File: src/rtl/dmem_q15_fp16_streamer_pkg.sv
// ============================================================================
// dmem_q15_fp16_streamer_pkg : shared fp16 constants, FSM states, MSB helper
// Revision: 1.0
// ============================================================================
`default_nettype none

package dmem_q15_fp16_streamer_pkg;

    localparam int FP16_BIAS  = 15;
    localparam int FP16_MAN_W = 10;
    localparam int FP16_EXP_W = 5;

    localparam logic [15:0] FP16_ZERO = 16'h0000;
    localparam logic [15:0] FP16_ONE  = 16'h3C00;

    typedef enum logic [1:0] {
        ST_IDLE  = 2'd0,
        ST_RUN   = 2'd1,
        ST_DRAIN = 2'd2
    } state_e;

    function automatic logic [3:0] msb_index(input logic [15:0] v);
        logic [3:0] idx;
        idx = 4'd0;
        for (int i = 0; i < 16; i++) begin
            if (v[i]) idx = 4'(i);
        end
        return idx;
    endfunction

endpackage

`default_nettype wire

File: src/rtl/dmem_q15_fp16_streamer_q15_to_fp16.sv
// ============================================================================
// q15_to_fp16 : combinational Q1.15 to IEEE-754 binary16, round-nearest-even
// Revision: 1.0
// ============================================================================
`default_nettype none

module q15_to_fp16 (
    input  logic [15:0] q,
    output logic [15:0] f
);
    import dmem_q15_fp16_streamer_pkg::*;

    logic                  sign;
    logic [15:0]           mag;
    logic [3:0]            p;
    logic [14:0]           norm;
    logic                  round_up;
    logic [FP16_MAN_W:0]   man_rnd;
    logic [FP16_EXP_W-1:0] exp_field;

    always_comb begin
        sign     = q[15];
        mag      = sign ? (~q + 16'd1) : q;
        p        = msb_index(mag);
        // Left-justify so the implicit one sits just above norm[14].
        norm     = 15'(mag << (4'd15 - p));
        round_up = norm[4] & ((|norm[3:0]) | norm[5]);
        man_rnd  = {1'b0, norm[14:5]} + {{FP16_MAN_W{1'b0}}, round_up};
        // Biased exponent equals p because the bias cancels the 2^-15 scale.
        exp_field = {1'b0, p} + {{(FP16_EXP_W-1){1'b0}}, man_rnd[FP16_MAN_W]};
        f = FP16_ZERO;
        if (mag == 16'd0) begin
            f = FP16_ZERO;
        end else if (p == 4'd0) begin
            f = {sign, 15'h0200};
        end else begin
            f = {sign, exp_field, man_rnd[FP16_MAN_W-1:0]};
        end
    end

endmodule

`default_nettype wire

File: src/rtl/dmem_q15_fp16_streamer.sv
// ============================================================================
// dmem_q15_fp16_streamer : walks a ROM window and streams words as fp16
// Revision: 1.0
// ============================================================================
`default_nettype none

module dmem_q15_fp16_streamer #(
    parameter int ADDR_W = 9,
    parameter int LEN_W  = 10
) (
    input  logic              clk,
    input  logic              rst,
    input  logic              start,
    input  logic [ADDR_W-1:0] base,
    input  logic [LEN_W-1:0]  len,
    output logic              busy,
    output logic              done,
    output logic [ADDR_W-1:0] rom_addr,
    input  logic [15:0]       rom_q,
    output logic              out_valid,
    input  logic              out_ready,
    output logic [15:0]       out_data,
    output logic              out_last
);
    import dmem_q15_fp16_streamer_pkg::*;

    state_e            state_q, state_d;
    logic [ADDR_W-1:0] rom_addr_q, rom_addr_d;
    logic [LEN_W-1:0]  remaining_q, remaining_d;
    logic              busy_q, busy_d;
    logic              done_q, done_d;
    logic              s1_valid_q, s1_valid_d;
    logic [15:0]       s1_data_q, s1_data_d;
    logic              s1_last_q, s1_last_d;
    logic              out_valid_q, out_valid_d;
    logic [15:0]       out_data_q, out_data_d;
    logic              out_last_q, out_last_d;

    logic              adv;
    logic              issue;
    logic [15:0]       conv_data;

    q15_to_fp16 u_conv (
        .q (s1_data_q),
        .f (conv_data)
    );

    always_comb begin
        state_d     = state_q;
        rom_addr_d  = rom_addr_q;
        remaining_d = remaining_q;
        busy_d      = busy_q;
        done_d      = 1'b0;
        s1_valid_d  = s1_valid_q;
        s1_data_d   = s1_data_q;
        s1_last_d   = s1_last_q;
        out_valid_d = out_valid_q;
        out_data_d  = out_data_q;
        out_last_d  = out_last_q;
        issue       = 1'b0;
        adv         = out_ready | ~out_valid_q;

        case (state_q)
            ST_IDLE: begin
                if (start) begin
                    if (len != '0) begin
                        rom_addr_d  = base;
                        remaining_d = len;
                        busy_d      = 1'b1;
                        state_d     = ST_RUN;
                    end else begin
                        done_d = 1'b1;
                    end
                end
            end
            ST_RUN: begin
                if (adv) begin
                    issue       = 1'b1;
                    rom_addr_d  = rom_addr_q + {{(ADDR_W-1){1'b0}}, 1'b1};
                    remaining_d = remaining_q - {{(LEN_W-1){1'b0}}, 1'b1};
                    if (remaining_q == {{(LEN_W-1){1'b0}}, 1'b1}) state_d = ST_DRAIN;
                end
            end
            ST_DRAIN: begin
                if (out_valid_q & out_ready & out_last_q) begin
                    state_d = ST_IDLE;
                    busy_d  = 1'b0;
                    done_d  = 1'b1;
                end
            end
            default: state_d = ST_IDLE;
        endcase

        // Whole pipeline moves in lock-step so stalls never drop or repeat a word.
        if (adv) begin
            s1_valid_d  = issue;
            s1_data_d   = rom_q;
            s1_last_d   = issue & (remaining_q == {{(LEN_W-1){1'b0}}, 1'b1});
            out_valid_d = s1_valid_q;
            out_last_d  = s1_last_q;
            if (s1_valid_q) out_data_d = conv_data;
        end
    end

    always_ff @(posedge clk or posedge rst) begin
        if (rst) begin
            state_q     <= ST_IDLE;
            rom_addr_q  <= '0;
            remaining_q <= '0;
            busy_q      <= 1'b0;
            done_q      <= 1'b0;
            s1_valid_q  <= 1'b0;
            s1_data_q   <= 16'h0000;
            s1_last_q   <= 1'b0;
            out_valid_q <= 1'b0;
            out_data_q  <= FP16_ZERO;
            out_last_q  <= 1'b0;
        end else begin
            state_q     <= state_d;
            rom_addr_q  <= rom_addr_d;
            remaining_q <= remaining_d;
            busy_q      <= busy_d;
            done_q      <= done_d;
            s1_valid_q  <= s1_valid_d;
            s1_data_q   <= s1_data_d;
            s1_last_q   <= s1_last_d;
            out_valid_q <= out_valid_d;
            out_data_q  <= out_data_d;
            out_last_q  <= out_last_d;
        end
    end

    assign busy      = busy_q;
    assign done      = done_q;
    assign rom_addr  = rom_addr_q;
    assign out_valid = out_valid_q;
    assign out_data  = out_data_q;
    assign out_last  = out_last_q;

endmodule

`default_nettype wire
File: config.mk
export PLATFORM = asap7
export DESIGN_NAME = dmem_q15_fp16_streamer
export DESIGN_NICKNAME = d
export VERILOG_FILES = /design/src/rtl/dmem_q15_fp16_streamer_pkg.sv /design/src/rtl/dmem_q15_fp16_streamer_q15_to_fp16.sv /design/src/rtl/dmem_q15_fp16_streamer.sv
export SDC_FILE = /design/constraint.sdc
export NUM_CORES = 1
export LEC_CHECK = 0
export CORE_MARGIN = 1
export CORE_UTILIZATION = 58
export CORNER = BC
export CTS_CLUSTER_DIAMETER = 30
export DETAILED_ROUTE_END_ITERATION = 16
export DONT_BUFFER_PORTS = 1
export PLACE_DENSITY = 0.89
export SLEW_MARGIN = 20
export SYNTH_ARGS = -nofsm -noshare
export SYNTH_HDL_FRONTEND = slang
export SYNTH_SLANG_ARGS = --single-unit
export TNS_END_PERCENT = 10
File: constraint.sdc
# times in ps, capacitances in fF
create_clock -name clk -period 410 [get_ports clk]
set_input_delay 102.5 -clock clk [delete_from_list [all_inputs] [get_ports clk]]
set_output_delay 102.5 -clock clk [all_outputs]
set_load 0.5 [all_outputs]
==> metrics.sh <==
RUN_STATUS='finished, violations left'
VIOLATIONS='negative setup slack'
NUMPORTBUFFERS=0
POSTROUTEWIRELENGTH_MM=1.854
ROUTE.DETAILED.VIAS_PER_INST=7.722
FINAL.FILL_COUNT=573
CRIT_PATH_FREQUENT_CELL='BUFx3_ASAP7_75t_R'
FMAXACHIEVABLE_GHz=2.257
SYNTHXORXNORAREAFRAC_PCT=4.619
INITIAL_UTILIZATION_PCT=59.09
FF_LATCH_AREA_UM2=21.99
POWER.STATIC_LEAKAGE_nW=54.80
SYNTHESIS.AREA_UM2=76.71
SETUP-VIOLATIONS-FINAL=9
CORE.ROWCOUNT=42
WIRE_LENGTH_OF_THE_FIRST_GLOBAL_ROUTING_PASS_MM=2.875
COUNT_OF_H_TREE_LEVELS_BUILT_DURING_CTS=3
CELL_INTERNAL_PWR_mW=0.8816
DETAILEDROUTE.FIRSTPASSITERATIONCOUNT=4
DRC=0
PLACE_CONGESTION=0.6013
FINAL_LAYOUT_NET_COUNT=802
GRT_UTIL_ALL_LAYERS_PCT=12.23
CRIT_PATH_MAX_INCR_DELAY_PS=46
LAYOUT.CELLS.MOST_COMMON='BUFx3_ASAP7_75t_R'
GRT_MAX_DEGREE=40
FINCLKSKEW_PS=3.541
MOST-COMMON-LAYOUT-CELLS='BUFx3_ASAP7_75t_R (125), AO21x1_ASAP7_75t_R (64), INVx1_ASAP7_75t_R (63), DFFASRHQNx1_ASAP7_75t_R (58), TIEHIx1_ASAP7_75t_R (58)'
FLOORPLAN.DIE.WIDTH_UM=13.50
PLACED_AREA_UM2=88.12
NET-SWITCHING-POWER_mW=0.5795
SYNTHTOLAYOUTAREAGROWTH_PCT=20.24
TIMING.HOLD.WORST.CLASS='register to register'
CLOCK_SINK_COUNT=58
CLOCK_PERIOD_MINUS_FINAL_WORST_SETUP_SLACK_PS=443.1
GRT_SETUP_UNREPAIRED='yes'
CRITICAL_PATH_CELL_LIST='BUFx3, BUFx3, INVx1, AO33x2, AO221x1, AOI21x1, BUFx3, AND3x4, AO21x2, AOI211x1, OR5x1, AO221x2, OR4x2, OR4x1, OA211x2, AOI21x1'
CRIT_TYPE='register to register'
SYNTH_COMPOUND_GATE_AREA_SHARE_PCT=33.15
WORST_PIN_SLEW_PS=123.9
SYNTHCELLS=599
YOSYS.AREA_SHARE.SIMPLE_PCT=24.29
NUM_IO_PINS=68
CP_NUM_BUF_INV=4
CLOCK-ROOT-BUFFER='BUFx4_ASAP7_75t_R'
COMB_POWER_SHARE_PCT=62.1
GRT.OVERFLOW.TOTAL=0
COREAREA_UM2=129.8
ANTENNA_CELLS=0
SYNTH_SEQUENTIAL_AREA_RATIO_PCT=28.66
DRTANTENNAVIOLNETS=0
CRIT_FANOUT=7
LAYOUT-DRIVE-GT1-SHARE_PCT=40.63
MAIN_COMBINATIONAL_CELL_FAMILY_BY_AREA_AFTER_SYNTHESIS='compound AO/OA/AOI/OAI gates'
CTS.CLK_SLEW.WORST_PATHS_PS=16
TIMING.CRITICAL_PATH.REQUIRED_PS=443
FLOORPLAN.DIE.HEIGHT_UM=13.50
HPWLAFTERDP_MM=1.384
CRITICAL-PATH-TOP-DELAY-FAMILY='compound AO/OA/AOI/OAI gates'
SWITCHING_SHARE_PCT=39.66
SLEW_HR_PCT=61.29
FFS_LATCHES_SYNTH=58
MULTI_INPUT_COMB_AREA_UM2=48.08
TIMING.CRITICAL_PATH.ARRIVAL_PS=476
INSERTION_DELAY_PS=48
FIN_CELLS=852
MAXSLEWVIOLCOUNT=0
YOSYS_WARNINGS=1
STARTPOINT_KIND_OF_THE_WORST_SETUP_TIMING_PATH='register'
PLACE_INST=816
FIN_AREA_UM2=92.23
SYNTH_AREA_PER_CELL_UM2=0.1281
FLOORPLAN.DIE_AREA_UM2=182.3
CTSLONGESTPATHBUFFERS=2
SEQUENTIALPOWERSHARE_PCT=24.6
YS_DOMINANT_REG_CELL='DFFASRHQNx1_ASAP7_75t_R'
FIRST_GLOBAL_VIAS=6140
ASYNC_RESET_FF_SHARE_PCT=100.0
POWER.IR.VDD_WORST_mV=5.365
ROUTED-VIA-COUNT=6579
CRITPATHSLOWESTCELL='DFFASRHQNx1_ASAP7_75t_R'
SYNTH_FA_HA_AREA_SHARE_PCT=0
DRV_CAP=0
NUMCTSBUFFERS=9
FIN_CRIT_SH_PCT=108.1
SETUP.WORST_PATH.END_CLASS='register'
POST_DRT_WL_PER_CELL_UM=2.176
CLKPWRFRAC_PCT=13.3
TRITONCTS='done'
SYNTH.DISTINCT_CELLS=48
FINAL_NUMBER_OF_HOLD_VIOLATING_ENDPOINTS=0
DRT_ITER0_MARKERS=156
POWERDENSITY_nW_PER_UM2=15840
SETUP_SLACK_PS=-33.10
==> worst register-to-register path: cells and delay by family, from the launching register on <==
kind            cells  stage delay (ps)
simple gates        4              127
compound gates      8              191
buf+inv             4               67
flops               1               46
==> worst paths after layout <==
kind | startpoint | to | slack, ps | depth (start not counted)
min in group asynchronous | rst | remaining_q[5] | 69 | 1
max | s1_data_q[4] | out_data[12] | -33 | 16
min | busy | busy | 40 | 1
min reg2reg | busy | busy | 40 | 1
max reg2reg | s1_data_q[4] | out_data[12] | -33 | 16
max in group asynchronous | rst | s1_data_q[13] | 250 | 2
==> cells in the mapped netlist (all sizes together) (10+ instances only) <==
master / n / area [um^2]
INV: 64 / 2.799
AO21: 68 / 5.978
DFFASRHQN: 58 / 21.99
OR3: 18 / 1.575
OR4: 10 / 1.035
AND2: 35 / 3.062
XNOR2: 17 / 2.741
AOI22: 12 / 1.750
NOR2: 26 / 2.274
BUF: 40 / 4.228
OA211: 15 / 1.750
AOI211: 10 / 1.750
AOI21: 18 / 2.100
AND4: 16 / 1.735
AO221: 12 / 1.779
OA21: 36 / 3.674
OAI21: 10 / 1.166
AND3: 35 / 3.178
NAND2: 31 / 2.712
OR2: 19 / 1.779
==> registers in the layout, indices dropped and copies added (netlist names) <==
| register | count |
|---|---|
| s1_last_q | 1 |
| done | 1 |
| out_valid | 1 |
| out_data | 15 |
| busy | 1 |
| remaining_q | 10 |
| state_q | 2 |
| rom_addr | 9 |
| s1_data_q | 16 |
| s1_valid_q | 1 |
| out_last | 1 |
==> routing by layer <==
metal  track usage [%]  up-vias  wire length, um
M2               25.06     3546              558
M4               3.135       94              196
M3               27.07      532              997
M5               4.086        2              102
M7                   0        -                0
M6                   0        0                0
M1                   -     2405                -
==> timing repair <==
item                                    CTS  global route
gates resized for setup                   2             7
pin swaps                                17            11
endpoints found under the setup margin    6            11
hold buffers                              0             0
gates cloned                              1             0
setup buffers                            14             6
==> cells by family after synthesis <==
| group | after synthesis |
|---|---|
| compound gates | 215 |
| simple gates | 198 |
| buf+inv | 104 |
| flops | 58 |
| xor+xnor | 22 |
| other cells | 2 |
==> power groups by stage <==
stage               registers [mW]  clock network, mW  logic [mW]
floorplan                    0.359                  0       0.676
global placement             0.362                  0       0.840
detailed placement           0.365                  0       0.857
CTS                          0.359              0.195       0.877
global route                 0.364              0.201       0.936
finish                       0.360              0.194       0.907
==> through the flow <==
stage	power [mW]	utilization [%]	hold slack (ps)	worst slack [ps]	setup TNS, ps
after floorplan	1.035	-	37.37	-45.21	-204.7
after global placement	1.203	67.88	38.73	-21.06	-81.46
after CTS	1.431	70.45	39.76	-29.01	-129.8
after detailed placement	1.222	67.88	39.52	-29.16	-127.2
after global routing	1.502	71.05	40.66	-40.94	-238.7
final	1.461	71.05	39.67	-33.10	-173.2
==> cell type report <==
cell class	count	share of cell area [%]
Inverter	64	3.051
Timing Repair Buffer	135	13.44
Clock inverter	4	0.3952
Multi-Input combinational cell	436	52.13
Clock buffer	12	1.691
Sequential cell	58	23.84
Tap cell	84	2.656
Tie cell	59	2.798
Power figures use the tool's default switching activity.
